--- config.mk ---
export PLATFORM = ihp-sg13g2
export DESIGN_NAME = isp_pass_sequencer
export DESIGN_NICKNAME = d
export VERILOG_FILES = /design/src/rtl/isp_pass_sequencer.sv
export SDC_FILE = /design/constraint.sdc
export NUM_CORES = 1
export LEC_CHECK = 0
export ABC_AREA = 1
export BUFFER_PORTS_ARGS = -buffer_cell sg13g2_buf_2
export CAP_MARGIN = 20
export CELL_PAD_IN_SITES_DETAIL_PLACEMENT = 0
export CELL_PAD_IN_SITES_GLOBAL_PLACEMENT = 1
export CORE_ASPECT_RATIO = 0.5
export CORE_MARGIN = 25
export CORE_UTILIZATION = 52
export DETAILED_ROUTE_END_ITERATION = 10
export PLACE_DENSITY = 0.94
export SYNTH_ARGS = -nofsm -noshare
export SYNTH_HDL_FRONTEND = slang
export SYNTH_SLANG_ARGS = --single-unit
--- constraint.sdc ---
create_clock -name clk -period 9.05 [get_ports clk]
set_clock_uncertainty 0.05 [all_clocks]
set_input_delay 1.81 -clock clk [delete_from_list [all_inputs] [get_ports clk]]
set_output_delay 1.81 -clock clk [all_outputs]
set_load 0.03 [all_outputs]
--- src/rtl/isp_pass_sequencer.sv ---
// isp_pass_sequencer: frame-level controller for the ISP stage pipeline.
// Runs one pass (SINGLE, GAMMA_ONLY) or a statistics pass, a white-balance
// gain calculation and an apply pass (AWB, FULL). Gains come from a
// restoring divider that produces one quotient bit per cycle.
// Latency: start at edge t gives frame_req in cycle t+1. In AWB/FULL the
// second frame_req comes 2*GAIN_W+1 cycles after the last statistics beat.
// Backpressure: none. Samples are consumed on every s_valid beat.
//
// Ports:
//   clk, rst            clock and synchronous active-high reset
//   start, mode_in      begin request (accepted only in IDLE) and pass mode
//   s_valid/s_pixel/s_color/s_last_pic
//                       post-denoise sample stream
//   frame_req           one-cycle replay request to upstream
//   pass_stats          high during the statistics pass
//   wb_en, gam_en       stage enables for the current pass
//   gain_r/g/b          white-balance gains (unsigned, FRAC fractional bits)
//   gain_valid          gains are final for this operation
//   busy                high outside IDLE
//   finish_operation    one-cycle completion pulse
//   err                 sticky flag: VOID sample seen inside a pass
module isp_pass_sequencer #(
    parameter int COLOR_DEPTH = 8,
    parameter int SUM_W       = 32,
    parameter int GAIN_W      = 12,
    parameter int FRAC        = 8
) (
    input  logic                   clk,
    input  logic                   rst,
    input  logic                   start,
    input  logic [1:0]             mode_in,
    input  logic                   s_valid,
    input  logic [COLOR_DEPTH-1:0] s_pixel,
    input  logic [1:0]             s_color,
    input  logic                   s_last_pic,
    output logic                   frame_req,
    output logic                   pass_stats,
    output logic                   wb_en,
    output logic                   gam_en,
    output logic [GAIN_W-1:0]      gain_r,
    output logic [GAIN_W-1:0]      gain_g,
    output logic [GAIN_W-1:0]      gain_b,
    output logic                   gain_valid,
    output logic                   busy,
    output logic                   finish_operation,
    output logic                   err
);

    localparam int NW = SUM_W + FRAC;
    localparam int CW = (GAIN_W > 1) ? $clog2(GAIN_W) : 1;
    localparam logic [GAIN_W-1:0] GAIN_ONE = GAIN_W'(1 << FRAC);
    localparam logic [GAIN_W-1:0] GAIN_MAX = '1;
    localparam logic [CW-1:0]     CNT_END  = CW'(GAIN_W - 1);

    localparam logic [1:0] COL_VOID  = 2'd0;
    localparam logic [1:0] COL_RED   = 2'd1;
    localparam logic [1:0] COL_GREEN = 2'd2;
    localparam logic [1:0] COL_BLUE  = 2'd3;

    typedef enum logic [3:0] {
        IDLE,
        LAUNCH1,
        PASS,
        STATS,
        DIV_R,
        DIV_B,
        LAUNCH2,
        APPLY,
        DONE
    } state_t;

    state_t state, state_nxt;

    logic [1:0]        mode;
    logic [SUM_W-1:0]  sum_r, sum_g, sum_b;
    logic [GAIN_W-1:0] gain_r_q, gain_b_q;
    logic              gain_valid_q;
    logic              err_q;

    // Divider working registers
    logic [CW-1:0]     cnt;
    logic [SUM_W-1:0]  rem;
    logic [GAIN_W-1:0] nlo;
    logic [GAIN_W-1:0] quo;
    logic              sat_q;

    logic last_beat;
    logic cnt_last;
    assign last_beat = s_valid & s_last_pic;
    assign cnt_last  = (cnt == CNT_END);

    // ------------------------------------------------------------------
    // Next-state logic
    // ------------------------------------------------------------------
    always_comb begin
        state_nxt = state;
        case (state)
            IDLE:    if (start) state_nxt = LAUNCH1;
            LAUNCH1: state_nxt = mode[1] ? STATS : PASS;
            PASS:    if (last_beat) state_nxt = DONE;
            STATS:   if (last_beat) state_nxt = DIV_R;
            DIV_R:   if (cnt_last) state_nxt = DIV_B;
            DIV_B:   if (cnt_last) state_nxt = LAUNCH2;
            LAUNCH2: state_nxt = APPLY;
            APPLY:   if (last_beat) state_nxt = DONE;
            DONE:    state_nxt = IDLE;
            default: state_nxt = IDLE;
        endcase
    end

    always_ff @(posedge clk) begin
        if (rst) begin
            state <= IDLE;
        end else begin
            state <= state_nxt;
        end
    end

    // ------------------------------------------------------------------
    // Restoring divider: floor((sum_g << FRAC) / sum_c), MSB first.
    // On the first cycle of a DIV state the working values are taken
    // straight from the sums, so the full GAIN_W cycles all yield a bit.
    // The initial partial remainder is the numerator shifted down by
    // GAIN_W; the remaining GAIN_W low bits are shifted in one per cycle.
    // ------------------------------------------------------------------
    logic [NW-1:0]     numer;
    logic [NW-1:0]     numer_hi;
    logic [SUM_W-1:0]  divisor;
    logic              first;
    logic [SUM_W-1:0]  cur_rem;
    logic [GAIN_W-1:0] cur_lo;
    logic [GAIN_W-1:0] cur_q;
    logic              cur_sat;
    logic [SUM_W:0]    trial;
    logic [SUM_W-1:0]  sub;
    logic              take;
    logic [SUM_W-1:0]  rem_nxt;
    logic [GAIN_W-1:0] q_nxt;
    logic [GAIN_W-1:0] lo_nxt;
    logic [GAIN_W-1:0] gain_res;

    always_comb begin
        numer    = NW'(sum_g) << FRAC;
        numer_hi = numer >> GAIN_W;
        divisor  = (state == DIV_B) ? sum_b : sum_r;
        first    = (cnt == '0);
        cur_rem  = first ? numer_hi[SUM_W-1:0] : rem;
        cur_lo   = first ? numer[GAIN_W-1:0]   : nlo;
        cur_q    = first ? '0                  : quo;
        // A quotient that would not fit in GAIN_W bits (or a zero divisor)
        // clamps to full scale; decided once, on the first divide cycle.
        cur_sat  = first ? ((divisor == '0) || (numer_hi >= NW'(divisor))) : sat_q;
        trial    = {cur_rem, cur_lo[GAIN_W-1]};
        take     = (trial >= {1'b0, divisor});
        // When take is set the true difference is below divisor, so the
        // low SUM_W bits of the subtraction are exact.
        sub      = trial[SUM_W-1:0] - divisor;
        rem_nxt  = take ? sub : trial[SUM_W-1:0];
        q_nxt    = {cur_q[GAIN_W-2:0], take};
        lo_nxt   = {cur_lo[GAIN_W-2:0], 1'b0};
        gain_res = cur_sat ? GAIN_MAX : q_nxt;
    end

    // ------------------------------------------------------------------
    // Datapath registers
    // ------------------------------------------------------------------
    always_ff @(posedge clk) begin
        if (rst) begin
            mode         <= '0;
            sum_r        <= '0;
            sum_g        <= '0;
            sum_b        <= '0;
            gain_r_q     <= GAIN_ONE;
            gain_b_q     <= GAIN_ONE;
            gain_valid_q <= 1'b0;
            err_q        <= 1'b0;
            cnt          <= '0;
            rem          <= '0;
            nlo          <= '0;
            quo          <= '0;
            sat_q        <= 1'b0;
        end else begin
            case (state)
                IDLE: begin
                    if (start) begin
                        mode         <= mode_in;
                        sum_r        <= '0;
                        sum_g        <= '0;
                        sum_b        <= '0;
                        gain_r_q     <= GAIN_ONE;
                        gain_b_q     <= GAIN_ONE;
                        gain_valid_q <= 1'b0;
                        err_q        <= 1'b0;
                        cnt          <= '0;
                    end
                end
                PASS, APPLY: begin
                    if (s_valid && (s_color == COL_VOID)) begin
                        err_q <= 1'b1;
                    end
                end
                STATS: begin
                    if (s_valid) begin
                        case (s_color)
                            COL_RED:   sum_r <= sum_r + SUM_W'(s_pixel);
                            COL_GREEN: sum_g <= sum_g + SUM_W'(s_pixel);
                            COL_BLUE:  sum_b <= sum_b + SUM_W'(s_pixel);
                            default:   err_q <= 1'b1;
                        endcase
                    end
                end
                DIV_R, DIV_B: begin
                    rem   <= rem_nxt;
                    nlo   <= lo_nxt;
                    quo   <= q_nxt;
                    sat_q <= cur_sat;
                    if (cnt_last) begin
                        cnt <= '0;
                        if (state == DIV_R) begin
                            gain_r_q <= gain_res;
                        end else begin
                            gain_b_q     <= gain_res;
                            // Visible from LAUNCH2 onward.
                            gain_valid_q <= 1'b1;
                        end
                    end else begin
                        cnt <= cnt + CW'(1);
                    end
                end
                default: begin
                end
            endcase
        end
    end

    // ------------------------------------------------------------------
    // Moore outputs
    // ------------------------------------------------------------------
    assign frame_req        = (state == LAUNCH1) || (state == LAUNCH2);
    assign pass_stats       = (state == STATS);
    assign wb_en            = (state == APPLY);
    assign gam_en           = ((state == PASS) && (mode == 2'd1)) ||
                              ((state == APPLY) && (mode == 2'd3));
    assign busy             = (state != IDLE);
    assign finish_operation = (state == DONE);
    assign gain_r           = gain_r_q;
    assign gain_g           = GAIN_ONE;
    assign gain_b           = gain_b_q;
    assign gain_valid       = gain_valid_q;
    assign err              = err_q;

endmodule

Yosys cells after proc, flatten, opt, wreduce, memory -nomap -nowiden
Cells that the tools add are included.
{"block": "totals", "in_bits": 17, "elab_cells": 118, "out_inout_bits": 44, "regBits": 187}
{"block": "classes", "n_reduce_logical": 26, "bitwise_logic": 1, "order_cmp": 2, "addsub": 5, "n_eq_ne": 28, "n_mux": 42}
{"operator": "32-bit 2-to-1 mux", "n": 10}
{"operator": "32-bit case mux with 2 select lines", "n": 3}
{"operator": "32-bit by 8-bit adder with 32-bit output", "n": 3}
{"operator": "12-bit 2-to-1 mux", "n": 7}
{"operator": "12-bit case mux with 2 select lines", "n": 2}
{"operator": "33-bit by 32-bit greater-or-equal comparator with 1-bit output", "n": 1}
{"operator": "28-bit by 32-bit greater-or-equal comparator with 1-bit output", "n": 1}
{"operator": "32-bit logical NOT", "n": 1}
{"operator": "32-bit subtractor", "n": 1}
{"operator": "4-bit 2-to-1 mux", "n": 7}
{"operator": "4-bit case mux with 7 select lines", "n": 1}
{"operator": "4-bit AND reduction", "n": 5}
{"operator": "4-bit by 3-bit equality test with 1-bit output, second input constant", "n": 4}
{"operator": "2-bit != test, second input constant", "n": 8}
{"operator": "2-bit by 1-bit != test with 1-bit output, second input constant", "n": 6}
{"operator": "11-bit 2-to-1 mux", "n": 1}
{"operator": "5-bit AND reduction", "n": 2}
{"operator": "4-bit by 2-bit equality test with 1-bit output, second input constant", "n": 2}
{"operator": "4-bit equality test, second input constant", "n": 2}
{"operator": "4-bit logical NOT", "n": 2}
{"operator": "1-bit 2-to-1 mux", "n": 8}
{"operator": "4-bit case mux with 2 select lines", "n": 1}
{"operator": "2-bit equality test, second input constant", "n": 3}
{"operator": "4-bit by 1-bit adder with 4-bit output, second input constant", "n": 1}
{"operator": "other kinds (14)", "n": 22}

Logic depth before layout (Yosys ltp)
Gate-level depths: netlist (run 1).
{"block": "logic_depth", "word_depth": 9, "ltp_mapped": 42}

Worst setup path before layout (run 1)
OpenSTA, ideal clock, no wires.
{"block": "synth_path", "kind": "input-to-reg", "from": "in s_pixel[1]", "to": "reg sum_g[31]", "arrival_time_ps": 4437, "setup_time_ps": 119, "stages": 35, "required_time_ps": 8881, "slack_ps": 4444, "cell_sequence": "buf_16 xor2_1 nand2b_2 nand2_2 o21ai_1 a21oi_2 o21ai_1 a21oi_2 o21ai_1 o21ai_1 o21ai_1 nor3_2 nand2_2 nor2_2 nand2_1 nor2_2 nand2_2 nor2_2 nand2_1 nor2_2 nand2_2 nor2_2 nand2_1 nor2_2 nand2_2 nor2_2 nand2_2 nor3_2 nand2_1 inv_4 nand2_2 nor3_2 and2_2 nor2_1 nor2_2"}
{"block": "synth_via", "elab_chain_cells": 4}
{"item": "start: declaration", "line": "33", "rtl": "input logic [COLOR_DEPTH-1:0] s_pixel,"}
{"item": "32-bit by 8-bit adder with 32-bit output", "line": "206", "rtl": "COL_GREEN: sum_g <= sum_g + SUM_W'(s_pixel);"}
{"item": "32-bit 2-to-1 mux", "line": "204", "rtl": "case (s_color)"}
{"item": "32-bit 2-to-1 mux", "line": "203", "rtl": "if (s_valid) begin"}
{"item": "32-bit case mux with 2 select lines", "line": "183", "rtl": "case (state)"}
{"item": "end signal: assignment", "line": "206"}
{"item": "end: declaration", "line": "75", "rtl": "logic [SUM_W-1:0] sum_r, sum_g, sum_b;"}
No other way between the ends. The select of a mux whose other input is x is not followed.
A chain may end at the register's enable or synchronous reset.

Worst setup path after layout (run 1)
Same ends and word-level chain as after synthesis.

==> results list, run 1 <==
* Leading cell type in the layout, fill and taps excluded: sg13g2_nand2_1
* Endpoint of the most critical register-to-register path: rem[19]
- The count of final hold-check violations came to 0.
- Post-layout minimum cycle time: about 4.8 ns
- The number of hold buffers added after CTS was 0.
- The share of total power dissipated in sequential elements is 0.351.
- Worst-case register-to-register setup slack: 4.62 ns
- By area the synthesized netlist is led by sg13g2_dfrbpq_1, sg13g2_nand2_1, sg13g2_a21oi_1.
* Period utilisation layout: 0.535
- Setup violations remaining at the end of the flow were counted as 0.
- For the worst setup path, the data arrival time is 4.96 ns.
- Data required time at the worst endpoint: 9.17 ns
- In this run the cell area measured after placement is around 23000 sq um.
* Die Outline Area: around 66000 sq um
- Std-Cell Rows: 37
- In the routed layout, each cell is associated on average with a via count of 5.42.
- In this run the power spent charging and discharging nets is 1.20 mW.
* Largest net degree at the start of global routing: 17
- Die Y-Extent: 194 microns
- The share of total power dissipated in combinational logic is 0.348.
- Worst setup path startpoint: s_pixel[1]
* Critical Path Sink Type: flip-flop
- Across the VDD grid, the largest voltage drop is about 6.6 mV.
* Net count reported at finish: 2002
- Post-Syn Area: around 22000 sq um
* Count of port buffers added during placement: 48
- In the final routing, the length of wire on Metal2 measures 20100 microns.
- Measured against its own limit, the worst slew margin works out to 0.821.
* Cell count after synthesis: 1695
- Number of violations of the max-capacitance limit: 0
- Via count of the first global-routing pass: 11053
- For this block, the via count after detailed routing is 10818.
* Capturing element of the worst setup path: sum_g[31]
* Worst hold margin: about 0.25 ns
- After the first detailed-routing iteration, the DRC count stood at 410.
- Filler cells: 2171
- Critical Path Slowest Stage Cell: sg13g2_xor2_1
- The clock passes through at most 3 buffers.
- Setup repair after global routing left no endpoint under its margin.
* Worst path setup slack after routing: 4.21 ns
* Fraction of final layout cells sized beyond drive strength 1: 0.0817
- In this run the critical register-to-register path is launched from cnt[3].
* Die W: 338 microns
* Status: finished, violations left
- Timing analysis after detailed placement gives a worst setup slack of ~4.0 ns.
* Critical path launch point type: input port
* Placeable core region: 40100 sq um
- For this run, the total global-route usage over all layers was measured as 0.0823.
- Per-cell routed wire length: 20.1 microns
- Violations in the final reports: max-fanout violations
- Internal power comes to 2.46 mW.
* Remaining design rule violation count: 0
- The largest single stage delay on the critical path is 0.15 ns.
- Derived from the worst setup path, the maximum achievable clock frequency is 207 MHz.
- Total CTS buffers: 49
* Setup bufs post-CTS: 0
* Register cell area after layout: 8770 sq um
* Number of detailed-routing iterations run before antenna repair: 5
* Area occupied by multi-input gates: around 11000 sq um
* Total length of routed wires: between 40000 and 50000 microns
- Total stage count of the critical path: 35
- Max-fanout violation count: 1
- Routability Congestion: 0.475
- Cell type with the highest occurrence count on the critical path: sg13g2_nor2_2
- For this run, the number of Yosys warnings is 1.
- Clock transition time at the flip-flop clock pins of the worst setup and hold paths: 0.02 ns
- Power Total: 3.66 mW
- In this run the number of H-tree levels came out at 5.
- Library cells used by synthesis: 36
- With fillers left out, the area of the finished cells amounts to 25400 sq um.
- Adding up every negative setup slack in the final design gives 0 ns.
- At the pin with the least slew margin, the transition time is 0.449 ns.
* Flip-flop and latch count after synthesis: 179
- Sum of buffers and inverters on the critical path: 2
- The number of antenna violations at the first check in global routing is 0.
- Commonest cells after routing, fill and taps aside: sg13g2_nand2_1, sg13g2_nor2_1, sg13g2_a21oi_1
* Routed wire length on Metal3: 19400 microns
- The clock reaches the later pin of the worst-skew pair after 0.29 ns.
- Critical path class: input port to flip-flop
- The first global-routing pass estimated 65500 microns of wire.
* Pwr dens: approximately 140 nW/um^2
- On the critical path the largest part of the delay comes from simple AND/OR/NAND/NOR gates.
- Total length of routed Metal4 wires: 628 microns
- Summed over all layers, the global routing overflow is 0.
- TritonCTS built the clock tree.
- During I/O placement, the number of pins put on the boundary was 61.
* Post-DRT Antenna Nets: 0
- In this run the worst path has a maximum fanout of 6.
- Summed over all instances, the cell type with the most area after synthesis is sg13g2_dfrbpq_1.
* Count of final max-slew check failures: 0
- Gates resized during post-CTS repair numbered 0.
- Effective utilization at floorplan: 0.537
* Highest metal layer used by the detailed router: Metal5
- Summed over all nets, the half-perimeter wirelength after detailed placement is 31600 microns.
- Total inserted antenna cells: 0
- The share of total power dissipated in the clock network is 0.301.
- The min-delay analysis places its worst path in the category flip-flop to flip-flop.
- Clock tree synthesis selected as its root buffer the cell sg13g2_buf_16.
* Fraction of post-synthesis cell area in the top cell type by area: 0.407
* P&R area growth vs syn: 18.1%
- Of the total power, the share spent switching nets is 0.327.
* Leakage: between 1000 and 1500 nW
* Number of cells on the worst reg-to-reg path: 40
* CTS Sinks: 179
- Syn Area/Cell: 12.7 sq um
* Sequential area share after synthesis: 0.407
- Tap insertion was completed with 0 tapcells.
==> worst reg2reg max path: cells and delay by family, from the launching register on <==
kind                   cells  stage delay (ns)
flip-flops                 1             0.20
AND/OR/NAND/NOR           32             2.81
buffers and inverters      5             0.89
AO/OA/AOI/OAI              3             0.36
==> area by class of cell <==
class	instances	share of cell area
clock buffers	49	0.0874
tie cells	191	0.0545
multi-input cells	1235	0.426
repair buffers	140	0.0434
inverters	189	0.0412
clock inverters	13	0.00278
flip-flops and latches	179	0.345
==> sequential cells by signal, indices dropped and copies added (netlist names), 11 cells and up <==
signal	cells
rem	32
sum_b	32
quo	11
gain_r	12
gain_b	12
sum_r	32
sum_g	32
==> how the worst min path moves through the flow <==
stage,start,to,slack [ns],cells past startpoint
2_1_floorplan,sum_g[0],sum_g[0],0.22,2
3_3_place_gp,gain_b[8],gain_b[8],0.24,2
3_5_place_dp,gain_b[8],gain_b[8],0.24,2
4_1_cts,nlo[9],nlo[10],0.25,2
5_1_grt,rem[21],rem[21],0.27,2
6_report,nlo[9],nlo[10],0.25,2
==> cells in the mapped netlist, drive strengths merged <==
master    n
nand2b   41
nor4      1
nand3   122
o21ai   100
a21oi   206
and2      9
xor2     19
tiehi     1
tielo     1
nor2b    37
a221oi    4
and4      1
nor3     60
nand3b   11
nand4     7
xnor2    25
and3      3
buf      90
a21o      9
inv     189
dfrbpq  179
a22oi    16
nor2    236
nand2   328
==> power groups by stage <==
stage	logic [mW]	registers (mW)	clock network [mW]
global route	1.43	1.29	1.15
detailed placement	1.25	1.29	0
global placement	1.24	1.29	0
floorplan	1.02	1.30	0
CTS	1.27	1.28	1.11
finish	1.27	1.28	1.10
==> metal layers <==
layer | vias to the layer above | GRT usage
Metal1 | 6002 | -
Metal2 | 4682 | 0.183
Metal3 | 131 | 0.148
Metal4 | 3 | 0.00127
Metal5 | - | 0
==> stage by stage <==
stage                     cells  utilization
after floorplan            1884            -
after global placement     1934        0.576
after detailed placement   1934        0.576
after CTS                  1996        0.633
after global routing       1996        0.633
final                      1996        0.633
==> cells by family (layout without fill, tap and decap cells) <==
kind of cell,count (synthesis),in the layout,share of synthesized area
flops,179,179,0.407
compound gates,335,335,0.147
buf+inv,279,391,0.0895
simple gates,856,856,0.326
other cells,2,191,0.000674
xor+xnor,44,44,0.0297
Power figures use the tool's default switching activity.
==> inputs of run 2 (changes only) <==
Settings changed: CORE_UTILIZATION 52 to 48, PLACE_DENSITY 0.94 to 0.88.
Clock period 9.05 ns to 4.5 ns, I/O delays scaled along.
==> run 2 against run 1 <==
The flow still finishes with violations (max-fanout violations). Non-clock buffer count is the same. Combinational power grew 100%. Sequential share of layout area is essentially flat. Sequential cell count is the same. Register-to-register slack lost 4.0 ns. Critical path depth shrank 4. Sequential power grew 100%. Design area is essentially flat. Die area grew 6.6%. First-iteration DRC count shrank 2.2%. Power grew 100%. Worst hold slack gained 0.0021 ns. Critical path type unchanged. Largest cell class unchanged.
==> results list, run 2 (synthesis gave the netlist of run 1 again) <==
* Data required time at the worst endpoint: about 4.6 ns
* Switch share: 0.325
- In this run the horizontal extent of the chip is 350 microns.
- The share of total power dissipated in combinational logic is 0.350.
- Die Y-Extent: 200 microns
- During I/O placement, the number of pins put on the boundary was 61.
- Leakage: approximately 1300 nW
- The tool flagged a number of max-cap violations equal to 0.
- Measured against its own limit, the worst slew margin works out to 0.856.
* Register cell area after layout: approximately 8800 sq um
- The first detailed-routing pass took 4 iterations.
* Critical path class: input port to flip-flop
* Filler-free cell count of the finished design: approximately 2000
- Along the worst path, the maximum fanout reaches 6.
- Setup bufs post-CTS: 0
* Clock insertion delay at the later pin of the skew report: 0.29 ns
- STA classifies the critical path endpoint as a flip-flop.
- From synthesis to final layout, the design area changed by 18.1%.
- Summed over all layers, the global routing overflow is 0.
- Largest stage delay on the critical path: 0.24 ns
- The H-tree generated during clock tree synthesis spans 5 levels.
- The floorplan step defined a core boundary enclosing roughly 44000 sq um.
* Arrival @ worst endpoint: between 4 and 5 ns
- Remaining design rule violation count: 0
- The count of final hold-check violations was 0.
- The clock net in this run drives a total of 179 sinks.
- Across the VDD grid, the largest voltage drop is approximately 19 mV.
* Well-tap cell count: 0
- Period utilisation layout: 0.881
* Placed standard-cell area: between 20000 and 25000 sq um
* Routability Congestion: between 0.4 and 0.5
- Fraction of final layout cells sized beyond drive strength 1: 0.0842
* Net count reported at finish: around 2000
* Status: finished, violations left
- Via count of the first global-routing pass: ~11000
- Post-cts resize count: 0
* Initial antenna violation count: 0
* Number of placed instances, taps included: 1934
- In the layout the commonest cells are sg13g2_nand2_1, sg13g2_nor2_1, sg13g2_a21oi_1.
* Clock transition time at the flip-flop clock pins of the worst setup and hold paths: 0.02 ns
- Total inserted antenna cells: 0
* Largest net degree at the start of global routing: 17
- In this run, post-CTS hold repair placed 0 buffers.
* Count of port buffers added during placement: between 40 and 50
- The layout has 2580 filler cells.
- The number of max-fanout violations in the final report was 1.
- The root buffer cell chosen for the clock tree is sg13g2_buf_16.
* Effective utilization at floorplan: 0.489
- Worst Hold Class: flip-flop to flip-flop
* Psw: 2.39 mW
* Achievable frequency: approximately 250 MHz
- First-pass GRT wire length: 65900 microns
- The share of total power dissipated in the clock network is 0.299.
- The floorplan has 39 rows.
- For this block, the via count after detailed routing is 10893.
- Measured slew at the worst slew-check pin: 0.360 ns
- Setup repair after global routing left no endpoint under its margin.
- Iter 0 DRT Violations: 401
* Final setup viols: 0
* Critical Path Slowest Stage Cell: sg13g2_nand4_1
- The detail route stage leaves a number of antenna-violating nets equal to 0.
- The share of total power dissipated in sequential elements is 0.351.
* Cell type with the highest occurrence count on the critical path: sg13g2_nor2_2
- Dividing total power by cell area gives a power density of 289 nW/um^2.
* Total CTS buffers: 49
- After legalization and detailed placement, the total HPWL measured ~32000 microns.
- The number of max-slew violations in the final report came to 0.
* Fin Setup TNS: 0 ns
* CTS max path bufs: 3
- The worst setup path is launched from an input port.
* Via-to-Cell Ratio: 5.46
- The checks that failed: max-fanout violations.
- Internal Power: just under 5 mW
* Per-cell routed wire length: 20.3 microns
- Leading cell type in the layout, fill and taps excluded: sg13g2_nand2_1
* Die Outline Area: about 70000 sq um
- Aggregate global-route resource usage: 0.0773
* Post-layout minimum cycle time: slightly below 4 ns
* Total length of routed wires: 40600 microns
- Area occupied by multi-input gates: 10800 sq um
* Clock tree from TritonCTS: done
* Final design area excluding fillers: 25400 sq um
==> run 2: cell count changes in the layout (fill, tap and decap cells not counted) <==
cell | previous run | this run
sg13g2_nand2_1 | 307 | 305
sg13g2_buf_2 | 48 | 51
sg13g2_buf_1 | 92 | 89
sg13g2_nand2_2 | 21 | 23
==> run 2: metal layers <==
layer / GRT usage / up-vias / routed length, microns
Metal3: 0.140 / 117 / 19800
Metal1: - / 6007 / -
Metal4: 0 / 0 / 687
Metal5: 0 / - / 0
Metal2: 0.172 / 4769 / 20100
==> run 2: worst paths after layout <==
check                   from   endpoint  slack (ns)  depth (start not counted)
setup / recovery  s_pixel[1]  sum_r[31]        0.53                         31
hold / removal     gain_b[8]  gain_b[8]        0.25                          2
setup reg to reg    state[2]    rem[14]        0.61                         41
hold reg to reg    gain_b[8]  gain_b[8]        0.25                          2
==> run 2: layout make-up <==
class,count,area share
Clock buffer,49,0.0874
Inverter,189,0.0412
Tie cell,191,0.0545
Clock inverter,13,0.00278
Multi-Input combinational cell,1235,0.426
Sequential cell,179,0.345
Timing Repair Buffer,140,0.0436
==> run 2: stage by stage <==
stage / util / hold slack, ns / setup slack (ns) / total power [mW]
5_1_grt: 0.577 / 0.268 / 0.0762 / 7.80
4_1_cts: 0.577 / 0.250 / 0.516 / 7.39
3_5_place_dp: 0.525 / 0.243 / 0.297 / 5.16
6_report: 0.577 / 0.248 / 0.534 / 7.35
3_3_place_gp: 0.525 / 0.240 / 0.401 / 5.14
2_1_floorplan: - / 0.222 / 0.804 / 4.68
==> run 2: worst max-delay path: cells and delay by family <==
| kind | cells | cell delay, ns |
|---|---|---|
| AO/OA/AOI/OAI | 8 | 0.76 |
| AND/OR/NAND/NOR | 21 | 2.18 |
| buffers and inverters | 1 | 0.10 |
| XOR/XNOR | 1 | 0.13 |
==> run 2: power groups by stage <==
stage	Sequential, mW	Combinational [mW]	Clock [mW]
5_1_grt	2.60	2.90	2.29
6_report	2.58	2.57	2.20
2_1_floorplan	2.62	2.06	0
3_3_place_gp	2.59	2.55	0
4_1_cts	2.58	2.58	2.23
3_5_place_dp	2.60	2.56	0
==> inputs of run 3 (changes only) <==
Settings changed: REMOVE_ABC_BUFFERS set to 1.
Clock period 4.5 ns to 3.8 ns, I/O delays scaled along.
==> run 3 against run 2 <==
The flow finishes with violations (max-fanout violations, negative setup slack). Global-route usage is 0.13 points higher. Cell count is 4.0% higher. Design area is 3.2% higher. Power is 21% higher. Worst setup slack worse by 0.55 ns.
==> results list, run 3 (synthesis gave the netlist of run 1 again) <==
* Status: finished, violations left
- The final reports fail on max-fanout violations, negative setup slack.
* Filler-free cell count of the finished design: 2076
- Total inserted antenna cells: 0
- Placed standard-cell area: 23400 sq um
- P&R area growth vs syn: 21.9%
- Arrival @ worst endpoint: 3.93 ns
- Critical path class: input port to flip-flop
- Aggregate global-route resource usage: 0.0786
- Critical path launch point type: input port
- The longest clock path from root to sink contains 3 buffers.
- Across all setup checks in the final design, the least slack found is -0.0177 ns.
- Achievable frequency: about 260 MHz
* Total length of routed wires: approximately 42000 microns
* Clock transition time at the flip-flop clock pins of the worst setup and hold paths: 0.02 ns
- The die is 200 microns tall.
* Remaining design rule violation count: 0
- The floorplan has 39 rows.
- Routability Congestion: around 0.5
- The detailed router placed between 10000 and 15000 vias in this run.
- The tightest min-delay check is of the flip-flop to flip-flop type.
- For this run, the share of the core covered by cells in the final layout is 0.596.
* First-pass GRT wire length: a little under 70000 microns
- The number of max-fanout violations in the final report is 1.
- Among cell families on the critical path, the largest total delay comes from buffers and inverters.
* Net count reported at finish: about 2100
- Once placement completed, the tool counted placed cells totaling 1959.
- Dividing the detail-routed wire length by the instance count gives approximately 20 microns.
- Critical Path Slowest Stage Cell: sg13g2_nor3_2
- Of the available clock period, the critical path in the final layout requires 1.00.
- After layout, the minimum clock period comes to between 3 and 4 ns.
- Initial antenna violation count: 0
- H-tree Lvls: 5
- Clock tree from TritonCTS: done
* Detail Placement HPWL: 32700 microns
- Largest net degree at the start of global routing: 17
* Leakage: 1230 nW
* Via-to-Cell Ratio: approximately 5.4
* Fin Setup TNS: -0.0177 ns
- Effective utilization at floorplan: 0.489
* Pwr dens: 339 nW/um^2
* Placeable core region: 44100 sq um
- Largest fanout of any net on the critical path: 4
- Final design area excluding fillers: 26300 sq um
- Number of detailed-routing iterations run before antenna repair: 6
- In this run the horizontal extent of the chip is 350 microns.
- Die Outline Area: 69800 sq um
- Well-tap cell count: 0
* Sum of buffers and inverters on the critical path: 22
- The library cell used most frequently in the layout, excluding fill and tap cells, is sg13g2_nand2_1.
- Worst slew margin relative to its limit: 0.856
- The detailed router finished its first iteration with around 540 violations.
* Clock insertion delay at the later pin of the skew report: 0.29 ns
- Top-level I/O count: 61
- Worst voltage drop across the vdd grid: 15.3 mV
* Final setup viols: 1
- The via count of the first global-routing pass is 11375.
- In this design, the critical path's most frequently occurring cell is sg13g2_buf_1.
- Data required time at the worst endpoint: slightly below 4 ns
* Global route overflow: 0
- CTS Sinks: between 150 and 200
- Total CTS buffers: ~50
- RSZ-0062 raised after global routing: yes
- Largest stage delay on the critical path: 0.14 ns
* Fraction of final layout cells sized beyond drive strength 1: 0.103
* Master cell of the clock root buffer: sg13g2_buf_16
- Commonest cells after routing, fill and taps aside: sg13g2_nand2_1, sg13g2_nor2_1, sg13g2_inv_1
* Measured slew at the worst slew-check pin: 0.361 ns
- Port buffering added 48 buffers.
- Number of violations of the max-capacitance limit: 0
* Critical Path Sink Type: flip-flop
- The count of final hold-check violations came to 0.
- The number of max-slew violations in the final report came to 0.
* Post-DRT Antenna Nets: 0
- Setup Slack @ Placement: -0.0773 ns
run 3: cell count changes in the layout (fill, tap and decap cells not counted), moves of 4 or more:
cell / previous run / this run
sg13g2_buf_2: 51 / 58
sg13g2_a21oi_1: 198 / 194
sg13g2_nor2_2: 25 / 31
sg13g2_a21oi_2: 8 / 12
sg13g2_nor2_1: 211 / 205
sg13g2_nand2_2: 23 / 37
sg13g2_buf_4: 0 / 6
sg13g2_buf_1: 89 / 153
sg13g2_nand2_1: 305 / 291
run 3: through the flow:
stage	power [mW]	hold slack, ns
after floorplan	5.16	0.222
after global placement	6.16	0.240
after detailed placement	6.19	0.242
after CTS	8.84	0.249
after global routing	9.45	0.270
final	8.90	0.249
run 3: per-layer routing:
| metal | vias up | global-route usage | routed length [microns] |
|---|---|---|---|
| Metal1 | 6173 | - | - |
| Metal2 | 4885 | 0.186 | 22000 |
| Metal5 | - | 0 | 0 |
| Metal3 | 165 | 0.134 | 19400 |
| Metal4 | 0 | 0.000990 | 927 |
run 3: tightest hold or removal path, stage by stage (launching register included):
cell	delay [ns]
sg13g2_dfrbpq_1	0.18
sg13g2_a21oi_1	0.05
sg13g2_nor3_1	0.04
run 3: worst paths after layout:
kind	startpoint	endpoint	slack, ns	cells past startpoint
worst max register to register	sum_r[1]	sum_r[14]	0.23	39
worst min-delay path	sum_b[19]	sum_b[19]	0.25	2
worst min register to register	sum_b[19]	sum_b[19]	0.25	2
worst max-delay path	s_pixel[1]	sum_r[14]	-0.02	40
run 3: area by class of cell:
class	instances	area (sq um)
tie cells	191	1390
fillers	2549	17800
repair buffers	220	1820
multi-input cells	1235	10900
flip-flops and latches	179	8770
clock inverters	13	70.8
inverters	189	1050
clock buffers	49	2220
run 3: report_power, final:
| group | internal, mW | total, mW | switching [mW] |
|---|---|---|---|
| Clock | 1.88 | 2.62 | 0.739 |
| Sequential | 2.95 | 3.06 | 0.108 |
| Combinational | 1.23 | 3.22 | 1.99 |
run 3: repair_timing:
| action | in CTS | in global routing |
|---|---|---|
| endpoints found under the setup margin | 0 | 44 |
| gates resized for setup | 0 | 48 |
| setup buffers | 0 | 55 |
| hold buffers | 0 | 0 |
